This design was run with a modified .lib file in place of the original IHP SG13G2 PDK's. Gate delays, capacitances and power were changed (see the excerpt below), so these are not the results of the original IHP SG13G2. The PDK's .lef, .gds and wire RC files are unchanged.

File: src/rtl/prio_pkg.sv
// Shared types and helpers for the priority-encoder arbiter family.
package prio_pkg;

   typedef enum logic {
      IDLE  = 1'b0,
      GRANT = 1'b1
   } state_t;

   localparam logic MODE_FIXED = 1'b0;
   localparam logic MODE_RR    = 1'b1;

   // Widest request vector any arbiter in the family supports.
   localparam int unsigned MAX_N = 64;

   // One-hot of idx within an n-bit field; all zero when idx is out of range.
   function automatic logic [MAX_N-1:0] onehot(input int unsigned idx, input int unsigned n);
      logic [MAX_N-1:0] v;
      v = '0;
      if (idx < n) begin
         v = MAX_N'(1) << idx;
      end
      return v;
   endfunction

endpackage

File: src/rtl/prio_pick.sv
// Combinational winner selection: highest index (fixed) or first set bit at or
// after ptr, wrapping modulo N (round-robin).
module prio_pick
   import prio_pkg::*;
#(
   parameter int unsigned N = 8,
   localparam int unsigned IW = $clog2(N)
) (
   input  logic [N-1:0]  req,
   input  logic [IW-1:0] ptr,
   input  logic          mode,
   output logic          found,
   output logic [IW-1:0] w
);

   // Search by circular distance from ptr so the wrap is modulo N, not 2^IW.
   always_comb begin
      int unsigned p;
      int unsigned d;
      int unsigned best;
      p     = 32'(ptr);
      d     = 0;
      best  = N;
      found = |req;
      w     = '0;
      for (int unsigned i = 0; i < N; i++) begin
         if (req[i]) begin
            if (mode == MODE_FIXED) begin
               w = IW'(i);
            end else begin
               d = (i >= p) ? (i - p) : (i + N - p);
               if (d < best) begin
                  best = d;
                  w    = IW'(i);
               end
            end
         end
      end
   end

endmodule

File: src/rtl/prio_enc_arb.sv
// Registered N-input priority arbiter with valid/ack handshake and selectable
// fixed or round-robin priority.
module prio_enc_arb
   import prio_pkg::*;
#(
   parameter int unsigned N = 8,
   localparam int unsigned IW = $clog2(N)
) (
   input  logic          clk,
   input  logic          rst_n,
   input  logic [N-1:0]  req,
   input  logic          mode,
   input  logic          ack,
   output logic          valid,
   output logic [IW-1:0] idx,
   output logic [N-1:0]  grant
);

   state_t          state_q, state_d;
   logic [IW-1:0]   ptr_q, ptr_d;
   logic            mode_q, mode_d;
   logic            valid_q, valid_d;
   logic [IW-1:0]   idx_q, idx_d;
   logic [N-1:0]    grant_q, grant_d;
   logic            found;
   logic [IW-1:0]   w;
   logic [MAX_N-1:0] oh_w;

   prio_pick #(
      .N (N)
   ) u_pick (
      .req   (req),
      .ptr   (ptr_q),
      .mode  (mode),
      .found (found),
      .w     (w)
   );

   assign oh_w = onehot(32'(w), N);

   // State register.
   always_ff @(posedge clk or negedge rst_n) begin
      if (!rst_n) begin
         state_q <= IDLE;
      end else begin
         state_q <= state_d;
      end
   end

   // Next state: grant on any request, release on ack or on withdrawal.
   always_comb begin
      state_d = state_q;
      unique case (state_q)
         IDLE:    if (found) state_d = GRANT;
         GRANT:   if (ack || !req[idx_q]) state_d = IDLE;
         default: state_d = IDLE;
      endcase
   end

   // Output/pointer next values; ack beats withdrawal on the same edge.
   always_comb begin
      valid_d = valid_q;
      idx_d   = idx_q;
      grant_d = grant_q;
      ptr_d   = ptr_q;
      mode_d  = mode_q;
      unique case (state_q)
         IDLE: begin
            if (found) begin
               valid_d = 1'b1;
               idx_d   = w;
               grant_d = oh_w[N-1:0];
               mode_d  = mode;
            end else begin
               valid_d = 1'b0;
               grant_d = '0;
            end
         end
         GRANT: begin
            if (ack) begin
               valid_d = 1'b0;
               grant_d = '0;
               // Mode latched at grant time decides whether the pointer advances.
               if (mode_q == MODE_RR) begin
                  ptr_d = (idx_q == IW'(N - 1)) ? '0 : idx_q + IW'(1);
               end
            end else if (!req[idx_q]) begin
               valid_d = 1'b0;
               grant_d = '0;
            end
         end
         default: begin
            valid_d = 1'b0;
            grant_d = '0;
         end
      endcase
   end

   // Output, pointer and latched-mode registers.
   always_ff @(posedge clk or negedge rst_n) begin
      if (!rst_n) begin
         valid_q <= 1'b0;
         idx_q   <= '0;
         grant_q <= '0;
         ptr_q   <= '0;
         mode_q  <= MODE_FIXED;
      end else begin
         valid_q <= valid_d;
         idx_q   <= idx_d;
         grant_q <= grant_d;
         ptr_q   <= ptr_d;
         mode_q  <= mode_d;
      end
   end

   assign valid = valid_q;
   assign idx   = idx_q;
   assign grant = grant_q;

endmodule

File: config.mk
export PLATFORM = ihp-sg13g2
export DESIGN_NAME = prio_enc_arb
export DESIGN_NICKNAME = d
export VERILOG_FILES = /design/src/rtl/prio_pkg.sv /design/src/rtl/prio_pick.sv /design/src/rtl/prio_enc_arb.sv
export SDC_FILE = /design/constraint.sdc
export NUM_CORES = 1
export LEC_CHECK = 0
export ABC_AREA = 1
export BUFFER_PORTS_ARGS = -buffer_cell sg13g2_buf_2
export CAP_MARGIN = 20
export CELL_PAD_IN_SITES_DETAIL_PLACEMENT = 0
export CELL_PAD_IN_SITES_GLOBAL_PLACEMENT = 2
export CORE_ASPECT_RATIO = 0.75
export CORE_MARGIN = 30
export CORE_UTILIZATION = 37
export DETAILED_ROUTE_END_ITERATION = 10
export HOLD_SLACK_MARGIN = 0.1
export LIB_FILES = /design/modified/sg13g2_stdcell_typ_1p20V_25C.lib
export PLACE_DENSITY_LB_ADDON = 0.12
export RECOVER_POWER = 100
export SETUP_SLACK_MARGIN = 0.3
export SYNTH_ARGS = -nofsm -noshare
export SYNTH_HDL_FRONTEND = slang
export SYNTH_HIERARCHICAL = 1
export SYNTH_SLANG_ARGS = --single-unit
File: constraint.sdc
create_clock -name clk -period 3.5 [get_ports clk]
set_input_delay 0.35 -clock clk [delete_from_list [all_inputs] [get_ports clk]]
set_output_delay 0.35 -clock clk [all_outputs]
set_load 0.05 [all_outputs]
File: ihp-sg13g2_excerpts/config.mk
# From ihp-sg13g2/config.mk (excerpt)
# The design's config.mk overrides what is set with ?=.
export DONT_USE_CELLS += \
sg13g2_lgcp_1 \
sg13g2_sighold \
sg13g2_slgcp_1 \
sg13g2_dfrbp_2
export MIN_ROUTING_LAYER    ?= Metal2
export MAX_ROUTING_LAYER    ?= Metal5
File: ihp-sg13g2_excerpts/tech.lef
# From ihp-sg13g2/lef/sg13g2_tech.lef (excerpt)
LAYER Metal1
  TYPE ROUTING ;
  DIRECTION HORIZONTAL ;
  PITCH 0.42 ;
  WIDTH 0.16 ;
END Metal1
LAYER Metal2
  TYPE ROUTING ;
  DIRECTION VERTICAL ;
  PITCH 0.48 ;
  WIDTH 0.20 ;
END Metal2
LAYER Metal3
  TYPE ROUTING ;
  DIRECTION HORIZONTAL ;
  PITCH 0.42 ;
  WIDTH 0.20 ;
END Metal3
LAYER Metal4
  TYPE ROUTING ;
  DIRECTION VERTICAL ;
  PITCH 0.48 ;
  WIDTH 0.20 ;
END Metal4
LAYER Metal5
  TYPE ROUTING ;
  DIRECTION HORIZONTAL ;
  PITCH 0.42 ;
  WIDTH 0.20 ;
END Metal5
# From ihp-sg13g2/lef/sg13g2_stdcell.lef (excerpt)
SITE CoreSite
  CLASS CORE ;
  SIZE 0.48 BY 3.78 ;
END CoreSite
File: ihp-sg13g2_excerpts/setRC.tcl
# From ihp-sg13g2/setRC.tcl (excerpt)
# kohm/um and pF/um, for estimates until the routed wires are extracted.
set_layer_rc -layer Metal2 -resistance 2.53519E-03 -capacitance 1.69121E-04
set_layer_rc -layer Metal3 -resistance 1.54329E-03 -capacitance 1.82832E-04
set_layer_rc -layer Metal4 -resistance 6.31424E-04 -capacitance 1.66454E-04
set_layer_rc -layer Metal5 -resistance 6.84051E-04 -capacitance 8.57431E-05
set_wire_rc -signal -resistance 2.07259E-03 -capacitance 1.73072E-04
set_wire_rc -clock -resistance 2.48603E-03 -capacitance 1.44812E-04
File: ihp-sg13g2_excerpts/modified/cells.lib
/* modified .lib (not the original values) */
/* Excerpt of the modified library that the flow read. It holds, for a selection of cell families,
   the type with the most total area after synthesis of run 1. Some cells of the worst setup path
   after synthesis of run 1 are included. Some of that path's arcs have their delay table, with only
   the index points near the path's slews and loads. Further tables are examples, with their first
   few index points only. Other cells, attributes and tables are omitted. */
/* /design/modified/sg13g2_stdcell_typ_1p20V_25C.lib (modified) */
library (sg13g2_stdcell_typ_1p20V_25C) {
  delay_model : table_lookup;
  capacitive_load_unit (1,pf);
  leakage_power_unit : "1pW";
  time_unit : "1ns";
  voltage_unit : "1V";
  nom_voltage : 1.2;
  power_lut_template (POWER_7x7ds1) {
    variable_1 : input_transition_time;
    variable_2 : total_output_net_capacitance;
  }
  lu_table_template (TIMING_DELAY_7x7ds1) {
    variable_1 : input_net_transition;
    variable_2 : total_output_net_capacitance;
  }
  power_lut_template (passive_POWER_7x1ds1) {
    variable_1 : input_transition_time;
  }
  cell (sg13g2_a21oi_1) {
    area : 9.072;
    cell_leakage_power : 187.742;
    pin (Y) {
      direction : "output";
      function : "!((A1*A2)+B1)";
      internal_power () {
        related_pin : "B1";
        rise_power (POWER_7x7ds1) {
          index_1 ("0.0186, 0.0966");
          index_2 ("0.001, 0.0234, 0.039");
          values ( \
            "0.00418908, 0.00502489, 0.00494779", \
            "0.00407805, 0.00456002, 0.00464974" \
          );
        }
      }
    }
    pin (A1) {
      direction : "input";
      capacitance : 0.0039181;
      rise_capacitance : 0.0038817;
      fall_capacitance : 0.0039545;
    }
    pin (A2) {
      direction : "input";
      capacitance : 0.00396434;
      rise_capacitance : 0.00402457;
      fall_capacitance : 0.00390411;
    }
    pin (B1) {
      direction : "input";
      capacitance : 0.00374178;
      rise_capacitance : 0.00383344;
      fall_capacitance : 0.00365013;
    }
  }
  cell (sg13g2_a21oi_2) {
    area : 14.5152;
    pin (Y) {
      direction : "output";
      function : "!((A1*A2)+B1)";
      timing () {
        related_pin : "A1";
        timing_sense : negative_unate;
        timing_type : combinational;
        cell_fall (TIMING_DELAY_7x7ds1) {
          index_1 ("0.0186, 0.0966");
          index_2 ("0.001, 0.0468");
          values ( \
            "0.0238224, 0.0881951", \
            "0.0420578, 0.115936" \
          );
        }
      }
    }
    pin (A1) {
      direction : "input";
      capacitance : 0.00755695;
      rise_capacitance : 0.00748554;
      fall_capacitance : 0.00762835;
    }
    pin (A2) {
      direction : "input";
      capacitance : 0.00790436;
      rise_capacitance : 0.00802277;
      fall_capacitance : 0.00778596;
    }
    pin (B1) {
      direction : "input";
      capacitance : 0.00733214;
      rise_capacitance : 0.00751615;
      fall_capacitance : 0.00714813;
    }
  }
  cell (sg13g2_and2_1) {
    area : 9.072;
    cell_leakage_power : 169.26;
    pin (X) {
      direction : "output";
      function : "(A*B)";
      timing () {
        related_pin : "A";
        timing_sense : positive_unate;
        timing_type : combinational;
        cell_rise (TIMING_DELAY_7x7ds1) {
          index_1 ("0.0186, 0.0966");
          index_2 ("0.001, 0.0234, 0.039");
          values ( \
            "0.0563529, 0.11482, 0.151967", \
            "0.0837141, 0.143008, 0.180091" \
          );
        }
      }
    }
    pin (A) {
      direction : "input";
      capacitance : 0.00343246;
      rise_capacitance : 0.0034349;
      fall_capacitance : 0.00343;
    }
    pin (B) {
      direction : "input";
      capacitance : 0.00342376;
      rise_capacitance : 0.00349583;
      fall_capacitance : 0.0033517;
    }
  }
  cell (sg13g2_buf_4) {
    area : 14.5152;
    cell_leakage_power : 401.451;
    pin (X) {
      direction : "output";
      function : "A";
      timing () {
        related_pin : "A";
        timing_sense : positive_unate;
        timing_type : combinational;
        cell_rise (TIMING_DELAY_7x7ds1) {
          index_1 ("0.0186, 0.0966, 0.174");
          index_2 ("0.001, 0.0936");
          values ( \
            "0.0524384, 0.108389", \
            "0.0832959, 0.140122", \
            "0.105131, 0.163787" \
          );
        }
      }
    }
    pin (A) {
      direction : "input";
      capacitance : 0.00559025;
      rise_capacitance : 0.00582739;
      fall_capacitance : 0.00535312;
    }
  }
  cell (sg13g2_dfrbpq_1) {
    area : 48.9888;
    cell_leakage_power : 648.355;
    pin (Q) {
      direction : "output";
      function : "IQ";
      timing () {
        related_pin : "CLK";
        timing_sense : non_unate;
        timing_type : rising_edge;
        cell_rise (TIMING_DELAY_7x7ds1) {
          index_1 ("0.0186, 0.0966");
          index_2 ("0.001, 0.0234");
          values ( \
            "0.117234, 0.166167", \
            "0.145412, 0.194776" \
          );
        }
      }
    }
    pin (CLK) {
      direction : "input";
      capacitance : 0.00351749;
      rise_capacitance : 0.00377107;
      fall_capacitance : 0.00322165;
      internal_power () {
        rise_power (passive_POWER_7x1ds1) {
          index_1 ("0.0186, 0.0966, 0.174");
          values ( \
            "0.0148027, 0.0142851, 0.0143204" \
          );
        }
      }
    }
    pin (D) {
      direction : "input";
      capacitance : 0.00180292;
      rise_capacitance : 0.0017901;
      fall_capacitance : 0.00181574;
    }
    pin (RESET_B) {
      direction : "input";
      capacitance : 0.00646006;
      rise_capacitance : 0.00647267;
      fall_capacitance : 0.00644954;
    }
    ff (IQ,IQN) {
      clear : "RESET_B'";
      clocked_on : "CLK";
      next_state : "D";
    }
  }
  cell (sg13g2_inv_1) {
    area : 5.4432;
    cell_leakage_power : 139.867;
    pin (Y) {
      direction : "output";
      function : "!(A)";
      timing () {
        related_pin : "A";
        timing_sense : negative_unate;
        timing_type : combinational;
        cell_rise (TIMING_DELAY_7x7ds1) {
          index_1 ("0.0186, 0.0966, 0.174");
          index_2 ("0.001, 0.0234");
          values ( \
            "0.0248833, 0.102725", \
            "0.0481984, 0.154129", \
            "0.0598458, 0.194846" \
          );
        }
      }
    }
    pin (A) {
      direction : "input";
      capacitance : 0.00372769;
      rise_capacitance : 0.00379496;
      fall_capacitance : 0.00366042;
    }
  }
  cell (sg13g2_mux2_1) {
    area : 18.144;
    cell_leakage_power : 475.434;
    pin (X) {
      direction : "output";
      function : "(!S*A0)+(S*A1)";
      timing () {
        related_pin : "A0";
        timing_sense : positive_unate;
        timing_type : combinational;
        cell_rise (TIMING_DELAY_7x7ds1) {
          index_1 ("0.0186, 0.0966, 0.174");
          index_2 ("0.001, 0.0234, 0.039");
          values ( \
            "0.0513233, 0.0972002, 0.126037", \
            "0.0743939, 0.120487, 0.149386", \
            "0.0900933, 0.136767, 0.165759" \
          );
        }
      }
    }
    pin (A0) {
      direction : "input";
      capacitance : 0.00347569;
      rise_capacitance : 0.00352876;
      fall_capacitance : 0.0034226;
    }
    pin (A1) {
      direction : "input";
      capacitance : 0.00360576;
      rise_capacitance : 0.00365862;
      fall_capacitance : 0.0035529;
    }
    pin (S) {
      direction : "input";
      capacitance : 0.00631289;
      rise_capacitance : 0.00637074;
      fall_capacitance : 0.00625504;
    }
  }
  cell (sg13g2_nand2_1) {
    area : 7.2576;
    cell_leakage_power : 127.556;
    pin (Y) {
      direction : "output";
      function : "!(A*B)";
      timing () {
        related_pin : "A";
        timing_sense : negative_unate;
        timing_type : combinational;
        cell_rise (TIMING_DELAY_7x7ds1) {
          index_1 ("0.0186, 0.0966, 0.174");
          index_2 ("0.001, 0.0234");
          values ( \
            "0.016357, 0.0625394", \
            "0.031468, 0.0932494", \
            "0.0390091, 0.117582" \
          );
        }
      }
      timing () {
        related_pin : "B";
        timing_sense : negative_unate;
        timing_type : combinational;
        cell_rise (TIMING_DELAY_7x7ds1) {
          index_1 ("0.0186, 0.0966");
          index_2 ("0.001, 0.0234, 0.039");
          values ( \
            "0.019065, 0.0649706, 0.0961459", \
            "0.0376104, 0.0961006, 0.128169" \
          );
        }
        cell_fall (TIMING_DELAY_7x7ds1) {
          index_1 ("0.0186, 0.0966, 0.174");
          index_2 ("0.001, 0.0234");
          values ( \
            "0.0252438, 0.092286", \
            "0.04298, 0.118843", \
            "0.0532593, 0.141378" \
          );
        }
      }
      internal_power () {
        related_pin : "B";
        rise_power (POWER_7x7ds1) {
          index_1 ("0.0186, 0.0966");
          index_2 ("0.001, 0.0234, 0.039");
          values ( \
            "0.00255114, 0.0027441, 0.00271182", \
            "0.00235163, 0.00256606, 0.00257286" \
          );
        }
      }
    }
    pin (A) {
      direction : "input";
      capacitance : 0.00363627;
      rise_capacitance : 0.00368883;
      fall_capacitance : 0.00358372;
    }
    pin (B) {
      direction : "input";
      capacitance : 0.00375243;
      rise_capacitance : 0.003901;
      fall_capacitance : 0.00360385;
    }
  }
  cell (sg13g2_nand2_2) {
    area : 10.8864;
    pin (Y) {
      direction : "output";
      function : "!(A*B)";
      timing () {
        related_pin : "A";
        timing_sense : negative_unate;
        timing_type : combinational;
        cell_rise (TIMING_DELAY_7x7ds1) {
          index_1 ("0.0186, 0.0966");
          index_2 ("0.001, 0.0468, 0.078");
          values ( \
            "0.0147203, 0.062419, 0.0936475", \
            "0.0280598, 0.0931334, 0.125446" \
          );
        }
        cell_fall (TIMING_DELAY_7x7ds1) {
          index_1 ("0.0186, 0.0966");
          index_2 ("0.001, 0.0468");
          values ( \
            "0.0199865, 0.0925106", \
            "0.0350382, 0.122317" \
          );
        }
      }
    }
    pin (A) {
      direction : "input";
      capacitance : 0.00704544;
      rise_capacitance : 0.00716212;
      fall_capacitance : 0.00692878;
    }
    pin (B) {
      direction : "input";
      capacitance : 0.00719854;
      rise_capacitance : 0.00749991;
      fall_capacitance : 0.00689718;
    }
  }
  cell (sg13g2_nor2_1) {
    area : 7.2576;
    cell_leakage_power : 127.702;
    pin (Y) {
      direction : "output";
      function : "!(A+B)";
      timing () {
        related_pin : "A";
        timing_sense : negative_unate;
        timing_type : combinational;
        cell_rise (TIMING_DELAY_7x7ds1) {
          index_1 ("0.0186, 0.0966");
          index_2 ("0.001, 0.0234, 0.039");
          values ( \
            "0.0314609, 0.129688, 0.197022", \
            "0.049208, 0.15303, 0.220591" \
          );
        }
      }
    }
    pin (A) {
      direction : "input";
      capacitance : 0.00453061;
      rise_capacitance : 0.00448815;
      fall_capacitance : 0.00457308;
    }
    pin (B) {
      direction : "input";
      capacitance : 0.0043494;
      rise_capacitance : 0.00445923;
      fall_capacitance : 0.00423956;
    }
  }
  cell (sg13g2_o21ai_1) {
    area : 9.072;
    cell_leakage_power : 301.403;
    pin (Y) {
      direction : "output";
      function : "!((A1+A2)*B1)";
      timing () {
        related_pin : "A1";
        timing_sense : negative_unate;
        timing_type : combinational;
        cell_rise (TIMING_DELAY_7x7ds1) {
          index_1 ("0.0186, 0.0966");
          index_2 ("0.001, 0.0234, 0.039");
          values ( \
            "0.062831, 0.210209, 0.311125", \
            "0.0896274, 0.24067, 0.341852" \
          );
        }
      }
    }
    pin (A1) {
      direction : "input";
      capacitance : 0.00492246;
      rise_capacitance : 0.0050577;
      fall_capacitance : 0.00478722;
    }
    pin (A2) {
      direction : "input";
      capacitance : 0.00487728;
      rise_capacitance : 0.00515021;
      fall_capacitance : 0.00460434;
    }
    pin (B1) {
      direction : "input";
      capacitance : 0.00468606;
      rise_capacitance : 0.00481745;
      fall_capacitance : 0.00455467;
    }
  }
  cell (sg13g2_xnor2_1) {
    area : 14.5152;
    cell_leakage_power : 342.79;
    pin (Y) {
      direction : "output";
      function : "!(A^B)";
      timing () {
        related_pin : "A";
        timing_sense : non_unate;
        timing_type : combinational;
        cell_rise (TIMING_DELAY_7x7ds1) {
          index_1 ("0.0186, 0.0966, 0.174");
          index_2 ("0.001, 0.0234, 0.039");
          values ( \
            "0.0353575, 0.12117, 0.179626", \
            "0.0532596, 0.142079, 0.200771", \
            "0.0643807, 0.160139, 0.219338" \
          );
        }
      }
    }
    pin (A) {
      direction : "input";
      capacitance : 0.00573423;
      rise_capacitance : 0.00576808;
      fall_capacitance : 0.00570037;
    }
    pin (B) {
      direction : "input";
      capacitance : 0.00519008;
      rise_capacitance : 0.0052118;
      fall_capacitance : 0.00516835;
    }
  }
}
The following results are with the modified .lib, not the original.
* The excerpt's cells in the synthesized netlist of run 1 *
cells by type
  cell                           count  area (sq um)
  dfrbpq_1                       17     832.8
  nand2_1                        54     391.9
  a21oi_1                        25     226.8
  nand2_2                        19     206.8
  inv_1                          28     152.4
  nor2_1                         18     130.6
  a21oi_2                        8      116.1
  o21ai_1                        6      54.4
  xnor2_1                        3      43.5
  mux2_1                         1      18.1
  buf_4                          1      14.5
  and2_1                         1      9.1
  types not in the excerpt (14)  63     615.0
  total                          244    2812.2

* Worst setup path after synthesis of run 1, arc by arc *
No wires, ideal clock.

start of the path
  path kind = input -> register
  arrival at the input port = 0.3500 ns

arcs
  cell               timing arc  edges         input slew (ns)  output load (pF)  cell delay (ns)
  nand2_1            B -> Y      rise -> fall  0.0000           0.0108            0.0494
  inv_1              A -> Y      fall -> rise  0.0503           0.0115            0.0763
  nand2_2            B -> Y      rise -> fall  0.0720           0.0072            0.0464
  nand2_1            B -> Y      fall -> rise  0.0371           0.0110            0.0454
  nand2_2            A -> Y      rise -> fall  0.0437           0.0177            0.0530
  nand2_1            A -> Y      fall -> rise  0.0484           0.0075            0.0372
  a21oi_2            A1 -> Y     rise -> fall  0.0333           0.0119            0.0430
  a21oi_2            A1 -> Y     fall -> rise  0.0369           0.0224            0.0744
  nand2_2            A -> Y      rise -> fall  0.0804           0.0105            0.0494
  nand2_1            A -> Y      fall -> rise  0.0386           0.0074            0.0346
  nand3_1            C -> Y      rise -> fall  0.0339           0.0036            0.0561
  nand2_1            A -> Y      fall -> rise  0.0500           0.0072            0.0369
  [... 10 more ...]  --          --            --               --                --
  nand2_1            A -> Y      rise -> fall  0.0417           0.0036            0.0348
  nand2_1            A -> Y      fall -> rise  0.0268           0.0037            0.0237
  nand2_1            A -> Y      rise -> fall  0.0253           0.0036            0.0311
  nand2_1            A -> Y      fall -> rise  0.0306           0.0072            0.0321
  nand2_2            A -> Y      rise -> fall  0.0313           0.0069            0.0321
  nand2_2            A -> Y      fall -> rise  0.0268           0.0072            0.0228
  nand2_2            A -> Y      rise -> fall  0.0234           0.0069            0.0304
  nand2_2            A -> Y      fall -> rise  0.0270           0.0110            0.0270
  nand3_1            A -> Y      rise -> fall  0.0242           0.0226            0.1283
  inv_1              A -> Y      fall -> rise  0.1485           0.0156            0.1379
  nand3_1            C -> Y      rise -> fall  0.1122           0.0036            0.0741
  nand2_1            B -> Y      fall -> rise  0.0524           0.0018            0.0289

end of the path
  arrival time = 1.9139 ns
  data required time = 3.4133 ns
  path slack = 1.4994 ns

The following results are with the modified .lib, not the original.
==> results.py, run 1 <==
metrics = {
    "drt": {
        "wl_metal3_um": 3440,
        "vias_per_cell": 5.65,
        "detail_route.wl_per_cell_um": 22.7,
        "wl_um": 6370,
        "dr.first_iter.drc_count": 46,
        "drc": 0,
        "drt-metal2-wl_um": 2930,
        "vias": 1589,
        "wl_metal4_um": 2,
        "drtPass1Iterations": 4,
        "antenna_left": 0,
    },
    "clock_network": {
        "cts_sinks": 17,
        "cts_setup_buffers": 0,
        "cts_buffer_depth": 2,
        "tritoncts": "built",
        "cts_made_buffers": 5,
        "cts_htree_levels": 2,
        "clock_latency_ns": 0.14,
        "post_cts_resized": 0,
        "hold_buffers": 0,
        "cts_root_buffer": "buf_4",
        "clkTransAtPathRegs_ns": 0.03,
    },
    "setup_path": {
        "cp.arrival_ns": 2.59,
        "max_stage_delay_ns": 0.26,
        "required_ns": 3.55,
        "cpMostUsedCell": "nand2_1",
        "critPathMaxFanout": 7,
        "critPathSlowestCell": "xor2_1",
        "worst_setup_path_start_kind": "flop",
        "end_kind": "flop",
        "crit_type": "flop to flop",
    },
    "final_layout": {
        "diodes": 0,
        "final_nets": 292,
        "fillers": 501,
        "post-route-util_pct": 42.6,
        "drive_gt1_share_pct": 12.1,
        "areaGrowthSynthToFinish_pct": 9.03,
    },
    "sta": {
        "tightest_slew_ns": 0.261,
        "fin_skew_ns": 0.00209,
        "rsz0062_at_grt": "false",
        "slew_headroom_pct": 89.6,
        "hold_violations": 0,
        "drv_fanout": 0,
        "maxSlewViolCount": 0,
        "fin_crit_sh_pct": 72.5,
        "setup_viol": 0,
        "fin_ws_ns": 0.963,
        "min_period_ns": 2.54,
        "max_freq_ghz": 0.394,
        "setup_tns_ns": 0,
    },
    "global_routing": {
        "antenna_found_initial": 0,
        "grt.total_usage_pct": 3.99,
        "grt_overflow": 0,
        "grt_pass1_wl_um": 10000,
        "grt_pass1_vias": 1718,
        "grt_max_degree": 9,
    },
    "synthesis": {
        "syn_inst": 244,
        "synth_nets": 256,
        "ys_seq_area_share_pct": 29.6,
        "synthFlopType": "dfrbpq_1",
        "ys_ff_latch": 17,
        "yosysTopAreaCellShare_pct": 29.6,
        "syn_area_per_cell_um2": 11.5,
        "synth_most_common_cell": "nand2_1",
        "ys_warn_count": 4,
        "synth.area.top_cells": "dfrbpq_1 30%, nand2_1 14%, nand3_1 11%, a21oi_1 8.1%, nand2_2 7.4%",
        "yosys.area.top_type": "dfrbpq_1",
        "synthTopCellsByCount": "54 x nand2_1, 35 x nand3_1, 28 x inv_1",
        "post_synth_num_cell_types": 26,
        "syn_area_um2": 2810,
    },
    "floorplan": {
        "die_w_um": 161,
        "rows": 19,
        "die_h_um": 136,
        "die-area_um2": 21800,
        "ioPinCount": 24,
        "taps": 0,
        "initial_utilization_pct": 39.0,
        "core_um2": 7200,
    },
    "placed_design": {
        "portBuffers": 23,
        "dpl_worst_slack_ns": 1.14,
        "place_congestion": 0.507,
        "hpwl_um": 5310,
    },
    "power_and_ir_drop": {
        "p_per_area_nw_per_um2": 425,
        "p_leak_nw": 337,
        "irDropWorstVdd_uv": 5940,
        "power_w": 0.00130,
    },
    "status": {
        "status": "finished clean",
    },
    "job": {
        "maxCapViolCount": 0,
    },
    "min_path": {
        "hp-class": "flop to flop",
    },
}
[flip-flops by register name, indices dropped and copies added, names as in the netlist]
register and count:
idx 3, ptr_q 3, grant 8, mode_q 1, valid 1, state_q 1
[layout make-up]
class	instances	area (um^2)	area share [%]
clock buffer	5	72.6	2.37
clock inverter	3	16.3	0.533
inverter	31	180	5.86
multi-input combinational	193	1720	56.0
sequential	17	833	27.2
timing repair buffer	32	247	8.05
[metrics by stage]
stage | cell area (um^2) | cells | hold slack, ns
after CTS | 3140 | 281 | 0.221
final | 3070 | 281 | 0.216
after global placement | 3060 | 273 | 0.210
after floorplan | 2810 | 244 | 0.216
after global routing | 3070 | 281 | 0.229
after detailed placement | 3060 | 273 | 0.213
[worst paths after layout]
kind | start | end | slack (ns) | cells past startpoint
worst max-delay path | ptr_q[1]$_DFFE_PN0P_ | grant[1]$_DFFE_PN0P_ | 0.96 | 34
worst min-delay path | grant[6]$_DFFE_PN0P_ | grant[6]$_DFFE_PN0P_ | 0.22 | 2
worst max register to register | ptr_q[1]$_DFFE_PN0P_ | grant[1]$_DFFE_PN0P_ | 0.96 | 34
worst min register to register | grant[6]$_DFFE_PN0P_ | grant[6]$_DFFE_PN0P_ | 0.22 | 2
min in group asynchronous | rst_n | grant[6]$_DFFE_PN0P_ | 0.43 | 1
max in group asynchronous | rst_n | ptr_q[2]$_DFFE_PN0P_ | 2.69 | 3
[placed cells by master, fill, tap and decap left out, types with 5 or more instances in the layout]
master and n:
nor2_1 18, nand3_1 35, buf_2 8, a21oi_2 6, inv_1 32, dfrbpq_1 17
buf_4 5, nand2_1 62, o21ai_1 6, buf_1 24, nand2_2 11, nand2b_1 8
a21oi_1 27
[where the power goes]
part           total (W)  internal (W)  switching, W
sequential      0.000526      0.000479     0.0000472
combinational   0.000657      0.000233      0.000424
clock           0.000120     0.0000638     0.0000558
total            0.00130      0.000775      0.000527
[critical path, delay by kind of cell (launching register included)]
| family | cells | cell delay [ns] |
|---|---|---|
| and+or+nand+nor | 28 | 1.46 |
| buffers and inverters | 2 | 0.34 |
| xor gates and xnor gates | 1 | 0.26 |
| AOI/OAI and AO/OA | 3 | 0.24 |
| DFF | 1 | 0.17 |
[logic make-up after synthesis]
group	synth area share [%]
AND/OR/NAND/NOR	44.1
flip-flops	29.6
XOR/XNOR	2.58
buffers and inverters	7.68
AO/OA/AOI/OAI	15.4
multiplexers	0.645
[metal layers]
metal	part of all wire, %	up-vias	global-route usage (%)
Metal3	54	2	8.02
Metal5	0	-	0
Metal4	0.031	0	0
Metal2	46	712	7.86
Metal1	-	875	-
Power figures use the tool's default switching activity.
==> inputs of run 2 (changes only) <==
--- a/config.mk
+++ b/config.mk
@@ -12,7 +12,7 @@
 export CELL_PAD_IN_SITES_GLOBAL_PLACEMENT = 2
 export CORE_ASPECT_RATIO = 0.75
 export CORE_MARGIN = 30
-export CORE_UTILIZATION = 37
+export CORE_UTILIZATION = 31
 export DETAILED_ROUTE_END_ITERATION = 10
 export HOLD_SLACK_MARGIN = 0.1
 export LIB_FILES = /design/modified/sg13g2_stdcell_typ_1p20V_25C.lib
==> constraint.sdc (replaced) <==
create_clock -name clk -period 2 [get_ports clk]
set_input_delay 0.2 -clock clk [delete_from_list [all_inputs] [get_ports clk]]
set_output_delay 0.2 -clock clk [all_outputs]
set_load 0.05 [all_outputs]
The following results are with the modified .lib, not the original.
==> run 2 against run 1 <==
Against the previous run: first-iteration DRC count increased by 52%; routed wire length increased by 11%; worst setup slack got worse by 0.90 ns; hold slack improved by 0.00086 ns; sequential share of layout area decreased by 4.0 points; register-to-register slack got worse by 0.90 ns; global-route usage about the same; utilization decreased by 0.89 points; die area increased by 11%; clock skew about the same; design area increased by 18%; critical path depth decreased by 3.
==> results.py, run 2 (synthesized netlist as in run 1, its figures left out) <==
metrics = {
    "status": {
        "status": "finished clean",
    },
    "drt": {
        "vias_per_cell": 5.27,
        "drt-metal2-wl_um": 3340,
        "detail_route.wl_per_cell_um": 20.9,
        "antenna_left": 0,
        "maxUsedRoutingLayer": "Metal4",
        "drc": 0,
        "wl_metal3_um": 3690,
        "drtPass1Iterations": 4,
        "vias": 1780,
        "dr.first_iter.drc_count": 70,
        "wl_um": 7050,
        "wl_metal4_um": 21,
    },
    "floorplan": {
        "initial_utilization_pct": 32.4,
        "ioPinCount": 24,
        "taps": 0,
        "die-area_um2": 24200,
        "core_um2": 8690,
        "rows": 21,
        "die_h_um": 142,
        "die_w_um": 170,
    },
    "final_layout": {
        "layout_commonest_cell": "buf_1",
        "multi_input_area_um2": 1840,
        "fillers": 620,
        "largest_register_ffs": 8,
        "diodes": 0,
        "areaGrowthSynthToFinish_pct": 28.7,
        "seqCellArea_um2": 838,
        "mostFrequentLayoutCells": "78 x buf_1, 39 x nand2_1, 35 x nand3_1",
        "final_nets": 349,
        "drive_gt1_share_pct": 21.9,
    },
    "setup_path": {
        "crit_type": "flop to flop",
        "end_kind": "flop",
        "cp.arrival_ns": 1.99,
        "critPathMaxFanout": 5,
        "required_ns": 2.06,
        "worst_setup_path_start_kind": "flop",
        "critPathSlowestCell": "dfrbpq_2",
        "max_stage_delay_ns": 0.17,
        "cpMostUsedCell": "nand2_2",
    },
    "clock_network": {
        "clkTransAtPathRegs_ns": 0.03,
        "cts_root_buffer": "buf_4",
        "cts_sinks": 17,
        "clock_latency_ns": 0.14,
        "cts_made_buffers": 5,
        "cts_htree_levels": 2,
        "cts_buffer_depth": 2,
        "tritoncts": "built",
    },
    "sta": {
        "tightest_slew_ns": 0.201,
        "drv_fanout": 0,
        "min_period_ns": 1.93,
        "hold_violations": 0,
        "setup_viol": 0,
        "setup_tns_ns": 0,
        "slew_headroom_pct": 92.0,
        "max_freq_ghz": 0.517,
        "rsz0062_at_grt": "true",
        "fin_crit_sh_pct": 96.7,
        "fin_skew_ns": 0.00175,
        "maxSlewViolCount": 0,
    },
    "global_routing": {
        "grt_pass1_vias": 1905,
        "grt.total_usage_pct": 3.99,
        "antenna_found_initial": 0,
        "grt_pass1_wl_um": 11200,
        "grt_max_degree": 9,
        "grt_overflow": 0,
    },
    "placed_design": {
        "portBuffers": 23,
        "place_congestion": 0.468,
        "hpwl_um": 5860,
    },
    "min_path": {
        "hp-class": "flop to flop",
    },
    "power_and_ir_drop": {
        "p_leak_nw": 409,
        "power_w": 0.00259,
        "p_per_area_nw_per_um2": 716,
        "irDropWorstVdd_uv": 7040,
    },
    "job": {
        "maxCapViolCount": 0,
    },
}
==> run 2: changes by cell type in the layout (fill, tap and decap cells not counted), moves of 2 or more <==
cell	before	now
buf_1	24	78
nand2_1	62	39
nand2_2	11	34
a21oi_1	27	23
a21oi_2	6	10
buf_2	8	11
dfrbpq_1	17	14
dfrbpq_2	0	3
nor2_1	18	15
nor2_2	1	4
inv_1	32	30
inv_2	0	2
==> run 2: worst max-delay path, delay by kind of cell, from the launching register on <==
family,cells,cell delay [ns]
xor gates and xnor gates,1,0.15
and+or+nand+nor,25,1.22
DFF,1,0.17
AOI/OAI and AO/OA,5,0.28
==> run 2: path summary, 6_finish.rpt <==
path | startpoint | to | slack (ns) | cells after the start
max reg2reg | ptr_q[2]$_DFFE_PN0P_ | grant[0]$_DFFE_PN0P_ | 0.07 | 31
min reg2reg | valid$_DFFE_PN0P_ | valid$_DFFE_PN0P_ | 0.22 | 2
min in group asynchronous | rst_n | grant[7]$_DFFE_PN0P_ | 0.25 | 1
max | ptr_q[2]$_DFFE_PN0P_ | grant[0]$_DFFE_PN0P_ | 0.07 | 31
min | valid$_DFFE_PN0P_ | valid$_DFFE_PN0P_ | 0.22 | 2
max in group asynchronous | rst_n | ptr_q[0]$_DFFE_PN0P_ | 1.33 | 3
==> run 2: timing repair <==
item	4_1_cts	5_1_grt
hold buffers	0	0
pin swaps	15	6
resized for setup	7	7
setup endpoints to repair	11	11
setup buffers	24	1
==> run 2: cell type report <==
type                    instances  share of cell area (%)
inverters                      31                    5.06
repair buffers                 89                    18.4
multi-input cells             193                    50.9
clock inverters                 3                   0.451
flip-flops and latches         17                    23.2
clock buffers                   5                    2.01
==> run 2: power breakdown <==
group / internal, W / switching, W
clock: 0.000112 / 0.000102
combinational: 0.000576 / 0.000869
sequential: 0.000845 / 0.0000870
total: 0.00153 / 0.00106
==> run 2: per-layer routing <==
layer,global-route usage (%),vias up
Metal5,0,-
Metal4,0,0
Metal3,7.59,9
Metal2,8.43,781
Metal1,-,990
==> run 2: through the flow <==
step | hold WS [ns] | cells | utilization [%] | setup slack [ns] | cell area [um^2]
after global placement | 0.212 | 305 | 38.3 | 0.0222 | 3330
final | 0.217 | 338 | 41.7 | 0.0669 | 3620
after detailed placement | 0.212 | 305 | 38.3 | -0.0142 | 3330
after floorplan | 0.216 | 244 | - | 0.183 | 2860
after global routing | 0.227 | 338 | 41.7 | -0.136 | 3620
after CTS | 0.208 | 337 | 41.6 | 0.0791 | 3620
==> inputs of run 3 (changes only) <==
--- a/config.mk
+++ b/config.mk
@@ -12,13 +12,14 @@
 export CELL_PAD_IN_SITES_GLOBAL_PLACEMENT = 2
 export CORE_ASPECT_RATIO = 0.75
 export CORE_MARGIN = 30
-export CORE_UTILIZATION = 31
+export CORE_UTILIZATION = 35
 export DETAILED_ROUTE_END_ITERATION = 10
 export HOLD_SLACK_MARGIN = 0.1
 export LIB_FILES = /design/modified/sg13g2_stdcell_typ_1p20V_25C.lib
 export PLACE_DENSITY_LB_ADDON = 0.12
 export RECOVER_POWER = 100
 export SETUP_SLACK_MARGIN = 0.3
+export SKIP_CTS_REPAIR_TIMING = 1
 export SYNTH_ARGS = -nofsm -noshare
 export SYNTH_HDL_FRONTEND = slang
 export SYNTH_HIERARCHICAL = 1
==> constraint.sdc (replaced) <==
create_clock -name clk -period 2.1 [get_ports clk]
set_input_delay 0.21 -clock clk [delete_from_list [all_inputs] [get_ports clk]]
set_output_delay 0.21 -clock clk [all_outputs]
set_load 0.05 [all_outputs]
The following results are with the modified .lib, not the original.
==> run 3 against run 2 <==
Against the previous run: via count is 4.7% lower; utilization is 2.0 points higher; sequential share of layout area is 1.4 points higher; hold slack worse by 0.0020 ns; sequential power is 4.8% lower; non-clock buffer count is 27 lower; global-route usage hardly changed; clock skew hardly changed; first-iteration DRC count is 37% lower; largest cell class unchanged; total power is 8.4% lower; register-to-register slack better by 0.09 ns.
==> results.py, run 3 (synthesized netlist as in run 1, its figures left out) <==
metrics = {
    "job": {
        "maxCapViolCount": 0,
    },
    "final_layout": {
        "final_nets": 322,
        "layout.cells.non_filler": 311,
        "areaGrowthSynthToFinish_pct": 21.2,
        "fillers": 553,
        "drive_gt1_share_pct": 22.2,
        "mostFrequentLayoutCells": "50 x buf_1, 42 x nand2_1, 35 x nand3_1",
        "multi_input_area_um2": 1830,
        "layout_commonest_cell": "buf_1",
        "seqCellArea_um2": 838,
        "largest_register_ffs": 8,
        "post-route-util_pct": 43.7,
        "diodes": 0,
    },
    "placed_design": {
        "dp_cells": 285,
        "place_congestion": 0.461,
        "hpwl_um": 5490,
        "portBuffers": 23,
    },
    "clock_network": {
        "cts_htree_levels": 2,
        "cts_sinks": 17,
        "cts_root_buffer": "buf_4",
        "clock_latency_ns": 0.14,
        "clkTransAtPathRegs_ns": 0.03,
        "cts_made_buffers": 5,
        "tritoncts": "built",
        "cts_buffer_depth": 2,
    },
    "sta": {
        "drv_fanout": 0,
        "slew_headroom_pct": 91.6,
        "fin_skew_ns": 0.00187,
        "setup_viol": 0,
        "fin_crit_sh_pct": 92.3,
        "fin_hold_ws_ns": 0.215,
        "tightest_slew_ns": 0.212,
        "hold_violations": 0,
        "min_period_ns": 1.94,
        "rsz0062_at_grt": "true",
        "max_freq_ghz": 0.516,
        "maxSlewViolCount": 0,
    },
    "setup_path": {
        "critPathMaxFanout": 6,
        "crit_type": "flop to flop",
        "required_ns": 2.16,
        "worst_setup_path_start_kind": "flop",
        "path_buf_inv": 3,
        "cpMostUsedCell": "nand2_2",
        "max_stage_delay_ns": 0.18,
        "cp_top_family": "simple AND/OR/NAND/NOR gates",
        "critPathSlowestCell": "dfrbpq_2",
        "end_kind": "flop",
        "cp.arrival_ns": 2.00,
    },
    "min_path": {
        "hp-class": "flop to flop",
    },
    "global_routing": {
        "grt_overflow": 0,
        "grt.total_usage_pct": 3.96,
        "grt_max_degree": 9,
        "antenna_found_initial": 0,
        "grt_pass1_wl_um": 10500,
        "grt_pass1_vias": 1788,
    },
    "power_and_ir_drop": {
        "irDropWorstVdd_uv": 5300,
        "p_leak_nw": 356,
        "p_per_area_nw_per_um2": 697,
    },
    "status": {
        "status": "finished clean",
    },
    "floorplan": {
        "taps": 0,
        "ioPinCount": 24,
        "initial_utilization_pct": 36.0,
        "rows": 20,
        "core_um2": 7800,
        "die_w_um": 164,
        "die-area_um2": 22500,
        "die_h_um": 138,
    },
    "drt": {
        "detail_route.wl_per_cell_um": 21.5,
        "vias_per_cell": 5.45,
        "wl_um": 6670,
        "drtPass1Iterations": 4,
        "drc": 0,
        "dr.first_iter.drc_count": 44,
        "antenna_left": 0,
        "vias": 1696,
    },
}
run 3: area by class of cell:
cell class                      instances  area share [%]
Timing Repair Buffer                   62            13.8
Inverter                               31            5.32
Multi-Input combinational cell        193            53.6
Clock buffer                            5            2.13
Clock inverter                          3           0.479
Sequential cell                        17            24.6
run 3: per-stage QoR:
stage	cell area (um^2)	power, W	setup TNS [ns]	worst slack, ns
after floorplan	2850	0.00180	0	0.279
after global placement	3180	0.00211	-0.0455	-0.0328
after detailed placement	3180	0.00210	0	0.0159
after CTS	3270	0.00231	0	0.00299
after global routing	3410	0.00254	-0.0137	-0.0137
final	3410	0.00237	0	0.161
run 3: report_power, final:
part / internal (W) / switching, W
Clock: 0.000106 / 0.0000985
Sequential: 0.000805 / 0.0000821
Combinational: 0.000497 / 0.000785
run 3: worst paths after layout:
check                                     start                   end  slack (ns)  depth (start not counted)
setup / recovery           ptr_q[2]$_DFFE_PN0P_  grant[1]$_DFFE_PN0P_        0.16                         37
hold / removal                valid$_DFFE_PN0P_     valid$_DFFE_PN0P_        0.21                          2
setup reg to reg           ptr_q[2]$_DFFE_PN0P_  grant[1]$_DFFE_PN0P_        0.16                         37
hold reg to reg               valid$_DFFE_PN0P_     valid$_DFFE_PN0P_        0.21                          2
max in group asynchronous                 rst_n  ptr_q[1]$_DFFE_PN0P_        1.42                          3
min in group asynchronous                 rst_n  grant[5]$_DFFE_PN0P_        0.27                          1
run 3: metal layers:
metal	vias up	wire, um	track usage (%)
Metal5	-	0	0
Metal4	0	22	0
Metal3	4	3520	8.13
Metal2	755	3130	7.61
Metal1	937	-	-
run 3: worst min-delay path, stage by stage (launching register included):
cell      delay, ns
dfrbpq_1       0.13
nand3_1        0.03
nand2_1        0.03
